==> src/rtl/m2s_desc_sched.sv <==
// Descriptor scheduler for the memory-to-stream read engine: queues (address, byte-count)
// descriptors and issues them to the engine as chunks that never cross a 4 KB boundary.
module m2s_desc_sched #(
    parameter int AXI_WIDTH_AD = 32,
    parameter int AXI_WIDTH_DA = 64,
    parameter int WIDTH_LEN    = 16,
    parameter int DEPTH        = 4,
    parameter int MAX_CHUNK    = 256,
    parameter int TIMEOUT      = 1024
) (
    input  logic                      ACLK,
    input  logic                      ARESET,
    input  logic                      ENABLE,
    input  logic                      DESC_VALID,
    output logic                      DESC_READY,
    input  logic [AXI_WIDTH_AD-1:0]   DESC_ADDR,
    input  logic [WIDTH_LEN-1:0]      DESC_BNUM,
    input  logic                      FLUSH,
    output logic                      ENG_GO,
    output logic [AXI_WIDTH_AD-1:0]   ENG_ADDR,
    output logic [12:0]               ENG_BNUM,
    input  logic                      ENG_BUSY,
    input  logic                      ENG_DONE,
    output logic [$clog2(DEPTH):0]    PEND,
    output logic                      BUSY,
    output logic [15:0]               DONE_CNT,
    input  logic                      IRQ_EN,
    output logic                      IRQ,
    input  logic                      IRQ_CLR,
    output logic                      ERR,
    input  logic                      ERR_CLR
);

    localparam int AW = $clog2(AXI_WIDTH_DA / 8);
    localparam int PW = $clog2(DEPTH);
    localparam int TW = $clog2(TIMEOUT + 1);
    localparam int CW = (WIDTH_LEN > 13) ? WIDTH_LEN + 1 : 14;

    typedef enum logic [2:0] {
        S_IDLE = 3'd0,
        S_LOAD = 3'd1,
        S_GO   = 3'd2,
        S_WAIT = 3'd3,
        S_ERR  = 3'd4
    } state_t;

    // Sub-beat address/length bits are meaningless to the engine and are dropped.
    function automatic logic [AXI_WIDTH_AD-1:0] align_addr(input logic [AXI_WIDTH_AD-1:0] a);
        return (a >> AW) << AW;
    endfunction

    function automatic logic [WIDTH_LEN-1:0] align_len(input logic [WIDTH_LEN-1:0] l);
        return (l >> AW) << AW;
    endfunction

    logic [AXI_WIDTH_AD-1:0] addr_mem_r [DEPTH];
    logic [WIDTH_LEN-1:0]    bnum_mem_r [DEPTH];
    logic [PW-1:0]           wr_ptr_r;
    logic [PW-1:0]           rd_ptr_r;
    logic [PW:0]             count_r;

    state_t                  state_r;
    state_t                  state_nx;
    logic [AXI_WIDTH_AD-1:0] cur_addr_r;
    logic [WIDTH_LEN-1:0]    cur_rem_r;
    logic [AXI_WIDTH_AD-1:0] eng_addr_r;
    logic [12:0]             eng_bnum_r;
    logic                    eng_go_r;
    logic [TW-1:0]           tmo_r;
    logic                    busy_r;
    logic [15:0]             done_cnt_r;
    logic                    irq_r;
    logic                    err_r;

    logic                    push_s;
    logic                    pop_s;
    logic                    rem_zero_s;
    logic                    last_chunk_s;
    logic                    issue_s;
    logic                    complete_s;
    logic                    tmo_hit_s;
    logic [12:0]             bnd_s;
    logic [CW-1:0]           chunk_a_s;
    logic [CW-1:0]           chunk_s;

    assign DESC_READY = !ARESET && (count_r != (PW+1)'(DEPTH));
    assign push_s     = DESC_VALID && DESC_READY && !FLUSH;
    assign pop_s      = (state_r == S_IDLE) && ENABLE && (count_r != '0) && !FLUSH;

    // Chunk = min(remaining, MAX_CHUNK, bytes left in this 4 KB page); the page term is 1..4096.
    assign bnd_s     = 13'h1000 - {1'b0, cur_addr_r[11:0]};
    assign chunk_a_s = (CW'(cur_rem_r) < CW'(MAX_CHUNK)) ? CW'(cur_rem_r) : CW'(MAX_CHUNK);
    assign chunk_s   = (chunk_a_s < CW'(bnd_s)) ? chunk_a_s : CW'(bnd_s);

    assign rem_zero_s   = (cur_rem_r == '0);
    assign last_chunk_s = (CW'(cur_rem_r) == CW'(eng_bnum_r));
    assign issue_s      = ((state_r == S_LOAD) && !rem_zero_s && !ENG_BUSY) ||
                          ((state_r == S_GO) && !ENG_BUSY);
    assign complete_s   = ((state_r == S_LOAD) && rem_zero_s) ||
                          ((state_r == S_WAIT) && ENG_DONE && last_chunk_s);
    assign tmo_hit_s    = (state_r == S_WAIT) && !ENG_DONE && (tmo_r == TW'(TIMEOUT - 1));

    // Descriptor storage; contents need no reset because occupancy gates every read.
    always_ff @(posedge ACLK) begin
        if (push_s) begin
            addr_mem_r[wr_ptr_r] <= DESC_ADDR;
            bnum_mem_r[wr_ptr_r] <= DESC_BNUM;
        end
    end

    // FIFO pointers and occupancy; a flush drops everything not yet popped.
    always_ff @(posedge ACLK) begin
        if (ARESET) begin
            wr_ptr_r <= '0;
            rd_ptr_r <= '0;
            count_r  <= '0;
        end else if (FLUSH) begin
            rd_ptr_r <= wr_ptr_r;
            count_r  <= '0;
        end else begin
            if (push_s) wr_ptr_r <= wr_ptr_r + PW'(1);
            if (pop_s)  rd_ptr_r <= rd_ptr_r + PW'(1);
            case ({push_s, pop_s})
                2'b10:   count_r <= count_r + (PW+1)'(1);
                2'b01:   count_r <= count_r - (PW+1)'(1);
                default: count_r <= count_r;
            endcase
        end
    end

    // State register.
    always_ff @(posedge ACLK) begin
        if (ARESET) state_r <= S_IDLE;
        else        state_r <= state_nx;
    end

    // Next-state decode; LOAD issues directly when the engine is already free.
    always_comb begin
        state_nx = state_r;
        case (state_r)
            S_IDLE: begin
                if (pop_s) state_nx = S_LOAD;
                else       state_nx = S_IDLE;
            end
            S_LOAD: begin
                if (rem_zero_s)     state_nx = S_IDLE;
                else if (!ENG_BUSY) state_nx = S_WAIT;
                else                state_nx = S_GO;
            end
            S_GO: begin
                if (!ENG_BUSY) state_nx = S_WAIT;
                else           state_nx = S_GO;
            end
            S_WAIT: begin
                if (ENG_DONE)       state_nx = last_chunk_s ? S_IDLE : S_LOAD;
                else if (tmo_hit_s) state_nx = S_ERR;
                else                state_nx = S_WAIT;
            end
            S_ERR: begin
                if (ERR_CLR) state_nx = S_IDLE;
                else         state_nx = S_ERR;
            end
            default: state_nx = S_IDLE;
        endcase
    end

    // Datapath, engine command registers and status flags.
    always_ff @(posedge ACLK) begin
        if (ARESET) begin
            cur_addr_r <= '0;
            cur_rem_r  <= '0;
            eng_addr_r <= '0;
            eng_bnum_r <= '0;
            eng_go_r   <= 1'b0;
            tmo_r      <= '0;
            busy_r     <= 1'b0;
            done_cnt_r <= '0;
            irq_r      <= 1'b0;
            err_r      <= 1'b0;
        end else begin
            if (pop_s) begin
                cur_addr_r <= align_addr(addr_mem_r[rd_ptr_r]);
                cur_rem_r  <= align_len(bnum_mem_r[rd_ptr_r]);
            end else if ((state_r == S_WAIT) && ENG_DONE) begin
                cur_addr_r <= cur_addr_r + AXI_WIDTH_AD'(eng_bnum_r);
                cur_rem_r  <= cur_rem_r - WIDTH_LEN'(eng_bnum_r);
            end
            if ((state_r == S_LOAD) && !rem_zero_s) begin
                eng_addr_r <= cur_addr_r;
                eng_bnum_r <= chunk_s[12:0];
            end
            eng_go_r <= issue_s;
            if (issue_s)
                tmo_r <= '0;
            else if ((state_r == S_WAIT) && !ENG_DONE)
                tmo_r <= tmo_r + TW'(1);
            busy_r <= (state_nx != S_IDLE);
            if (complete_s) done_cnt_r <= done_cnt_r + 16'd1;
            if (complete_s && IRQ_EN) irq_r <= 1'b1;
            else if (IRQ_CLR)         irq_r <= 1'b0;
            if (tmo_hit_s)    err_r <= 1'b1;
            else if (ERR_CLR) err_r <= 1'b0;
        end
    end

    assign ENG_GO   = eng_go_r;
    assign ENG_ADDR = eng_addr_r;
    assign ENG_BNUM = eng_bnum_r;
    assign PEND     = count_r;
    assign BUSY     = busy_r;
    assign DONE_CNT = done_cnt_r;
    assign IRQ      = irq_r;
    assign ERR      = err_r;

endmodule
==> config.mk <==
export PLATFORM = asap7
export DESIGN_NAME = m2s_desc_sched
export DESIGN_NICKNAME = d
export VERILOG_FILES = /design/src/rtl/m2s_desc_sched.sv
export SDC_FILE = /design/constraint.sdc
export NUM_CORES = 1
export LEC_CHECK = 0
export ABC_AREA = 1
export BUFFER_PORTS_ARGS = -buffer_cell BUFx4_ASAP7_75t_R
export CORE_ASPECT_RATIO = 1.4
export CORE_MARGIN = 1.5
export CORE_UTILIZATION = 31
export CORNER = TC
export CTS_BUF_LIST = BUFx4_ASAP7_75t_R BUFx8_ASAP7_75t_R
export DETAILED_ROUTE_END_ITERATION = 12
export PLACE_DENSITY = 0.47
export SYNTH_ARGS = -nofsm -noshare
export SYNTH_HDL_FRONTEND = slang
export SYNTH_SLANG_ARGS = --single-unit
==> constraint.sdc <==
# times in ps, capacitances in fF
create_clock -name ACLK -period 440 [get_ports ACLK]
set_clock_uncertainty 20 [all_clocks]
set_input_delay 88 -clock ACLK [delete_from_list [all_inputs] [get_ports ACLK]]
set_output_delay 88 -clock ACLK [all_outputs]
set_load 0.5 [all_outputs]
==> impl_results.md, run 1 <==
* I/O pins at 127
* Post-DP HPWL at between 3 and 4 mm
* WL final at 5.40 mm
* Adder-Cell Fraction of Synth Area at 0.00411
* Cells after synthesis at 1892
* Vias in the first global route at 14800
* Avg Inst Size Synth at around 0.12 sq um
* Synthesized flop and latch total at 300
* Critical path required time at a little under 500 ps
* CP dominant cell by count: NAND2x1
* # rows at 119
* First-pass GRT wire length at just over 8 mm
* Peak VDD IR at 2.12 mV
* Vias/cell at 6.97
* DR DRC count at 0
* Port buffer count at 116
* RR Startpoint: cur_addr_r[2]
* Ranking of synthesized cells by area: DFFHQNx1 38%, AO21x1 17%, NOR2x1 9.6%, NAND2x1 5.2%, AOI21x1 5.1%
* FF-to-FF setup slack at about 23 ps
* Critical path depth at 13
* Area of the multi-input gates at 125 sq um
* CTS tree: done
* Final #Nets at 2069
* Crit Reg-Reg Endpoint: ENG_BNUM[8]
* Setup-failing EPs final at 0
* Area growth syn-to-layout at 11.3%
* Clock slew at reported path FFs at 15 ps
* Post-Syn Area at 231 sq um
* RSZ-0062 raised after global routing: no
* Fin crit period at between 400 and 500 ps
* # hold bufs at CTS at 0
* Die Ht at 35.3 microns
* Sequential share of the synthesized area at 0.379
* H-tree depth at 2
* Routability cong. at around 0.55
* Fraction of post-synthesis cell area in the top cell type by area at 0.379
* Switching Share at 0.234
* Pin count of the biggest net entering global routing at 85
* Top_reg_cell synth: DFFHQNx1
* Ant. Diodes at 0
* Psw at 453 uW
* Sequential group share of total power at 0.514
* Die ar. at 919 sq um
* Routed length per instance at 2.39 microns
* Status: finished clean
* Post-CTS Setup Bufs at 0
* Fillers at 3606
* 1st-iter DRT viols at 305
* Post-synthesis xor/xnor area fraction at 0.0231
* Final Max Slew Viols at 0
* Commonest non-fill, non-tap cell in the layout: AO21x1
* Tcrit/Tclk final at 0.947
* Crit path capture type: flip-flop
* CP Max Fanout at 9
* Worst path cell trace: NAND2x1 > NOR2x2 > AOI21x1 > NOR2x2 > NAND2x2 > NAND2x1 > NAND2x1 > NOR2x1 > AOI21x1 > OAI21x1 > NAND2x1 > NAND2x1 > AOI21x1
* Async SR Flop Fraction at 0
* Cell taking the most area after synthesis: DFFHQNx1
* Remaining antenna violation count at 0
* Pwr/cell area at about 7500 nW/um^2
* M2 wire length at 2.23 mm
* M4 WL at 373 microns
* Initial Util at 0.312
* Max layer used: M5
* M3 wire length at 2.67 mm
* CP max-delay cell: DFFHQNx1
* Final Hold Viols at 0
* Worst hold path class: in2reg
* Pre-antenna DRT Iters at 4
* FMAX at 2400 MHz
* Share of layout cells above drive strength 1 at 0.222
* Slew at the pin closest to its max-slew limit at 150 ps
* Total power at 1.93 mW
* Synth unique cells at 42
* Total grt overflow at 0
* Setup CP Type: reg2reg
* Worst stage delay on the critical path at 77 ps
* CP Data Arrival Time at 464 ps
* Clk Latency, worst-skew pair at 85 ps
* Critical path startpoint: cur_addr_r[2]
* Largest family of logic cells by synthesized area: compound AO/OA/AOI/OAI gates
* Ys Warns at 1
* Setup_tns at 0 ps
* CTS-repair resized insts at 0
* Pleak at ~260 nW
* Die W at 26.1 microns
* Root Buffer: BUFx8
* Pint at 1.48 mW
* Post-synthesis compound-gate area fraction at 0.295
* Tot GR Track Use at 0.0706
* Buffers plus inverters on the worst setup path at 0
* Num CTS Buffers at 38
* Register area at 87.5 sq um
* Via Count at 15800
* Most frequent cells in the layout: 447 x AO21x1, 299 x DFFHQNx1, 254 x NOR2x1
* CTS max path bufs at 3
* Core area at 739 sq um
* Slew HR at 0.532
* Crit start category: flip-flop
* Post-synthesis simple-gate area fraction at 0.222
* Clock sinks at 300
* Clk pwr share at 0.351
* Worst setup endpoint: ENG_BNUM[8]
* Worst r2r path cells at 13
* Combinational Power Share at 0.135
* Top delay family on crit path: simple AND/OR/NAND/NOR gates
* Max Cap Viol at 0
how the worst min path moves through the flow:
stage          slack [ps]     startpoint           endpoint  depth (start not counted)
2_1_floorplan          31    DONE_CNT[5]        DONE_CNT[5]                          1
3_3_place_gp           33    DONE_CNT[5]        DONE_CNT[5]                          1
3_5_place_dp           33    DONE_CNT[5]        DONE_CNT[5]                          1
4_1_cts                 7   DESC_ADDR[7]   addr_mem_r[0][7]                          2
5_1_grt                 7  DESC_ADDR[31]  addr_mem_r[0][31]                          2
6_report               15  DESC_BNUM[13]  bnum_mem_r[3][13]                          2
state kept, by name, indices dropped and copies added (netlist names), named ones only:
signal and flops:
BUSY 1, DONE_CNT 16, ENG_ADDR 32, ENG_BNUM 9
ENG_GO 1, ERR 1, IRQ 1, PEND 3
addr_mem_r 116, bnum_mem_r 52, cur_addr_r 32, cur_rem_r 16
rd_ptr_r 2, state_r 3, tmo_r 11, wr_ptr_r 2
per-layer routing:
layer,vias to the layer above,GRT usage
M7,-,0
M6,0,0
M5,0,0.0150
M4,111,0.0210
M3,557,0.147
M2,8640,0.159
M1,6468,-
Yosys cell counts, types with 2 or more instances:
cell type,instances
NAND3x1,16
DFFHQNx1,300
OR4x1,4
NOR2x1,254
AND5x1,4
BUFx3,3
INVx1,181
FAx1,4
XNOR2x2,7
NAND2x1,137
OA21x2,62
AND2x2,44
BUFx2,101
XOR2x1,2
AOI22x1,3
NOR2x2,11
AND3x1,40
OAI21x1,47
INVx2,8
AO32x1,3
AND4x1,12
AOI21x1,101
NAND2x2,7
NOR3x1,5
OA211x2,35
AO21x1,447
OR3x1,9
BUFx6f,5
XOR2x2,24
OR2x2,4
cells by family after synthesis:
group | count (synthesis)
AOI/OAI and AO/OA | 701
and+or+nand+nor | 549
buffers and inverters | 303
DFF | 300
xor gates and xnor gates | 33
adders and majority gates | 5
other | 1
stage by stage:
step / utilization / setup slack [ps] / std cells / hold WS [ps] / instance area (sq um)
5_1_grt: 0.347 / 0.750 / 2262 / 6.72 / 257
4_1_cts: 0.347 / 21.4 / 2262 / 6.99 / 257
2_1_floorplan: - / 41.1 / 1895 / 31.4 / 231
6_report: 0.347 / 23.4 / 2262 / 15.1 / 257
3_3_place_gp: 0.335 / 19.9 / 2205 / 33.2 / 248
3_5_place_dp: 0.335 / 21.8 / 2205 / 33.4 / 248
final cells by class:
type | instances | share of cell area
Inverter | 191 | 0.0335
Multi-Input combinational cell | 1288 | 0.489
Clock inverter | 1 | 0.000284
Sequential cell | 300 | 0.341
Timing Repair Buffer | 184 | 0.0738
Tap cell | 238 | 0.0270
Clock buffer | 56 | 0.0350
Tie cell | 4 | 0.000682
power by group through the flow:
stage                     clock, mW  combinational, mW  sequential (mW)
after detailed placement          0              0.262             1.02
after global placement            0              0.260             1.02
final                         0.677              0.262            0.993
after global routing          0.723              0.277            0.997
after floorplan                   0              0.225             1.01
after CTS                     0.694              0.263            0.993
worst register-to-register path, delay by kind of cell, from the launching register on:
family / cells / stage delay (ps)
simple gates: 9 / 193
flops: 1 / 77
compound gates: 4 / 110
(Power assumes the default switching activity.)
==> run 2, diff against run 1 <==
- RECOVER_POWER: default -> 50
==> impl_results.md, run 2 (synthesized netlist as in run 1, its figures left out) <==
* Status: finished clean
* DR DRC count at 0
* CTS-repair resized insts at 0
* Core area at 739 sq um
* Register area at 87.5 sq um
* First-pass GRT wire length at 8.24 mm
* Most frequent cells in the layout: 447 x AO21x1, 299 x DFFHQNx1, 254 x NOR2x1
* Routability cong. at 0.555
* Port buffer count at 116
* Crit start category: flip-flop
* Dpl cells at 2205
* Critical path startpoint: ENG_BNUM[0]
* WL final at between 5 and 6 mm
* Post-CTS Setup Bufs at 0
* Max Cap Viol at 0
* Clk Latency, worst-skew pair at 85 ps
* 1st-iter DRT viols at 307
* Area of the multi-input gates at 125 sq um
* Die W at 26.1 microns
* Hold wc startpoint: DESC_BNUM[13]
* H-tree depth at 2
* Largest reg by FF count: addr_mem_r
* Fillers at 3614
* RSZ-0062 raised after global routing: no
* Total grt overflow at 0
* Worst hold path class: in2reg
* Remaining antenna violation count at 0
* Num CTS Buffers at 38
* CP Max Fanout at 4
* Vias in the first global route at between 10000 and 15000
* Core Util, Final at 0.346
* CTS max path bufs at 3
* Final Max Slew Viols at 0
* Pwr/cell area at ~7500 nW/um^2
* Critical path required time at 490 ps
* # rows at 119
* Biggest regs: addr_mem_r: 116 flops, bnum_mem_r: 52 flops
* CTS tree: done
* CP Data Arrival Time at 467 ps
* Die Ht at ~35 microns
* Final #Nets at about 2100
* Clock sinks at 300
* Post-route insts no fill at 2262
* Pin count of the biggest net entering global routing at 85
* Pre-antenna DRT Iters at 4
* I/O pins at 127
* Setup CP Type: reg2reg
* Crit path capture type: flip-flop
* RR Startpoint: ENG_BNUM[0]
* Routed length per instance at roughly 2.4 microns
* Final Hold Viols at 0
* Peak VDD IR at around 2.1 mV
* Slew at the pin closest to its max-slew limit at approximately 190 ps
* Root Buffer: BUFx8
* Max reg flops at around 120
* Fin crit period at 417 ps
* Slew HR at 0.412
* Setup-failing EPs final at 0
* Area growth syn-to-layout at 11.0%
* Die ar. at between 900 and 1000 sq um
* Tot GR Track Use at 0.0706
* Initial Util at 0.312
* Ant. Diodes at 0
* Vias/cell at 7.02
* Pleak at 254 nW
* Setup_tns at 0 ps
* # hold bufs at CTS at 0
* FMAX at 2400 MHz
* Clock slew at reported path FFs at 15 ps
* Via Count at 15900
* Commonest non-fill, non-tap cell in the layout: AO21x1
* Tcrit/Tclk final at 0.948
* Post-DP HPWL at 3.87 mm
* Share of layout cells above drive strength 1 at 0.221
run 2: final timing paths:
path                                     endpoint  slack, ps  depth (start not counted)
worst min-delay path            bnum_mem_r[3][13]         15                          2
worst max-delay path                cur_rem_r[14]         23                         13
worst min register to register        DONE_CNT[5]         33                          1
worst max register to register      cur_rem_r[14]         23                         13
run 2: layer usage:
layer / routed length (microns) / global-route usage / vias to the layer above
M2: 2230 / 0.159 / 8743
M7: 0 / 0 / -
M4: 369 / 0.0210 / 112
M5: 134 / 0.0150 / 0
M3: 2670 / 0.147 / 547
M6: 0 / 0 / 0
M1: - / - / 6468
run 2: area by class of cell:
cell class                      count  share of cell area
Inverter                          191              0.0334
Clock inverter                      1            0.000285
Tie cell                            4            0.000683
Tap cell                          238              0.0271
Clock buffer                       56              0.0351
Multi-Input combinational cell   1288               0.490
Sequential cell                   300               0.342
Timing Repair Buffer              184              0.0715
run 2: worst max-delay path: stages (launching register included):
cell,delay [ps]
DFFHQNx1,66
INVx2,19
AND2x2,25
FAx1,20
INVx1,18
FAx1,33
AO21x1,26
AO21x1,30
INVx1,16
OR5x1,57
AND2x2,31
AOI21x1,13
OAI21x1,11
AOI21x1,15
run 2: through the flow:
| step | instance area (sq um) | hold WS, ps | power [mW] | worst slack [ps] |
|---|---|---|---|---|
| final | 256 | 14.9 | 1.93 | 22.8 |
| after global routing | 256 | 6.72 | 2.00 | 0.764 |
| after CTS | 257 | 6.99 | 1.95 | 21.4 |
| after detailed placement | 248 | 33.4 | 1.28 | 21.8 |
| after global placement | 248 | 33.2 | 1.28 | 19.9 |
| after floorplan | 231 | 31.4 | 1.24 | 41.1 |
run 2: power breakdown:
group          internal [mW]  switching, mW
logic                  0.149          0.112
registers              0.940         0.0532
clock network          0.389          0.288
==> run 3, diff against run 2 <==
- CORE_ASPECT_RATIO: 1.4 -> default
- CORE_MARGIN: 1.5 -> 3
==> impl_results.md, run 3 (synthesized netlist as in run 1, its figures left out) <==
* 1st-iter DRT viols at 312
* Commonest non-fill, non-tap cell in the layout: AO21x1
* Via Count at 15800
* Worst hold path class: in2reg
* Area growth syn-to-layout at 12.2%
* Routability cong. at about 0.55
* DR DRC count at 0
* Slew HR at 0.323
* Setup ws final at roughly 21 ps
* Dpl cell area at roughly 250 sq um
* Largest reg by FF count: addr_mem_r
* Pleak at approximately 260 nW
* Root Buffer: BUFx8
* # rows at 100
* Routed length per instance at about 2.4 microns
* Most frequent cells in the layout: 447 x AO21x1, 299 x DFFHQNx1, 254 x NOR2x1
* Peak VDD IR at ~2.8 mV
* Ant. Diodes at 0
* Clk Latency, worst-skew pair at 89 ps
* Max reg flops at ~120
* Die W at roughly 33 microns
* Setup_tns at 0 ps
* Vias in the first global route at 14300
* Core Util, Final at 0.352
* Crit start category: flip-flop
* Setup-failing EPs final at 0
* Final Hold Viols at 0
* Pre-antenna DRT Iters at 4
* I/O pins at 127
* Total grt overflow at 0
* Post-route insts no fill at 2290
* Total power at around 2 mW
* WL final at roughly 5.6 mm
* M3 wire length at between 2 and 2.5 mm
* Dpl cells at 2214
* Final instance area at 259 sq um
* Die Ht at 33.3 microns
* Max Cap Viol at 0
* CTS tree: done
* Pre-CTS WS at 17.0 ps
* Tcrit/Tclk final at 0.952
* Remaining antenna violation count at 0
* Core area at ~730 sq um
* Vias/cell at 6.92
* Slew at the pin closest to its max-slew limit at 217 ps
* Num CTS Buffers at 41
* Setup CP Type: reg2reg
* Hold_ws at between 10 and 15 ps
* First-pass GRT wire length at 8.36 mm
* Final Max Slew Viols at 0
* Clock slew at reported path FFs at between 15 and 20 ps
* RSZ-0062 raised after global routing: no
* CP Data Arrival Time at about 460 ps
* Critical path required time at 486 ps
* H-tree depth at 2
* Port buffer count at roughly 120
* CTS max path bufs at 3
* Initial Util at 0.314
* FMAX at 2390 MHz
* Fin crit period at 419 ps
* M4 WL at 410 microns
* Biggest regs: addr_mem_r: 116 flops, bnum_mem_r: 52 flops
* M2 wire length at 2.53 mm
* Status: finished clean
* Final #Nets at 2069
* Tot GR Track Use at 0.0591
* Crit path capture type: flip-flop
* Pin count of the biggest net entering global routing at 85
* Clock sinks at 300
* CP Max Fanout at 8
* Pwr/cell area at ~7900 nW/um^2
* Post-DP HPWL at 3.95 mm
* Share of layout cells above drive strength 1 at 0.227
* Die ar. at 1110 sq um
run 3: cell count changes in the layout (fill, tap and decap cells not counted):
| cell | before | now |
|---|---|---|
| CKINVDCx6p67 | 0 | 1 |
| BUFx3 | 43 | 41 |
| INVx1 | 182 | 181 |
| INVx4 | 1 | 2 |
| INVx2 | 7 | 13 |
| BUFx8 | 45 | 57 |
| INVx6 | 0 | 1 |
| BUFx6f | 12 | 9 |
| BUFx2 | 13 | 15 |
| BUFx4 | 127 | 125 |
run 3: cell type report:
cell class / count / area (sq um)
Multi-Input combinational cell: 1288 / 125
Sequential cell: 300 / 87.5
Tap cell: 251 / 7.32
Clock buffer: 66 / 10.9
Tie cell: 4 / 0.175
Fill cell: 3654 / 476
Clock inverter: 9 / 0.919
Timing Repair Buffer: 181 / 17.8
Inverter: 191 / 8.57
run 3: timing repair:
item                                    in CTS  in global routing
endpoints found under the setup margin       0                  9
resized for setup                            0                  1
hold buffers                                 0                  0
setup buffers                                0                  1
run 3: final timing paths:
check | start | end | slack (ps) | cells after the start
setup / recovery | cur_addr_r[3] | cur_addr_r[27] | 21 | 12
hold reg to reg | DONE_CNT[5] | DONE_CNT[5] | 33 | 1
hold / removal | DESC_ADDR[17] | addr_mem_r[3][17] | 11 | 2
setup reg to reg | cur_addr_r[3] | cur_addr_r[27] | 21 | 12
run 3: layer usage:
metal	vias up	track usage	part of all wire
M6	0	0	0
M4	154	0.0182	0.073
M3	591	0.109	0.44
M2	8617	0.146	0.45
M1	6484	-	-
M7	-	0	0
M5	0	0.0161	0.036
run 3: where the power goes:
part | internal, mW | total [mW] | switching (mW) | leakage [nW]
clock | 0.479 | 0.797 | 0.318 | 15.4
combinational | 0.147 | 0.259 | 0.111 | 175
sequential | 0.940 | 0.993 | 0.0534 | 66.4
total | 1.57 | 2.05 | 0.482 | 257
run 3: worst max-delay path: stages (launching register included):
cell and delay [ps]:
DFFHQNx1 77, INVx1 38, NAND2x1 24, NAND2x1 25, NOR2x1 21, AO21x1 30
OAI21x1 24, AOI21x1 32, NAND2x1 32, INVx1 25, AOI21x1 18, OAI21x1 12
AOI21x1 16
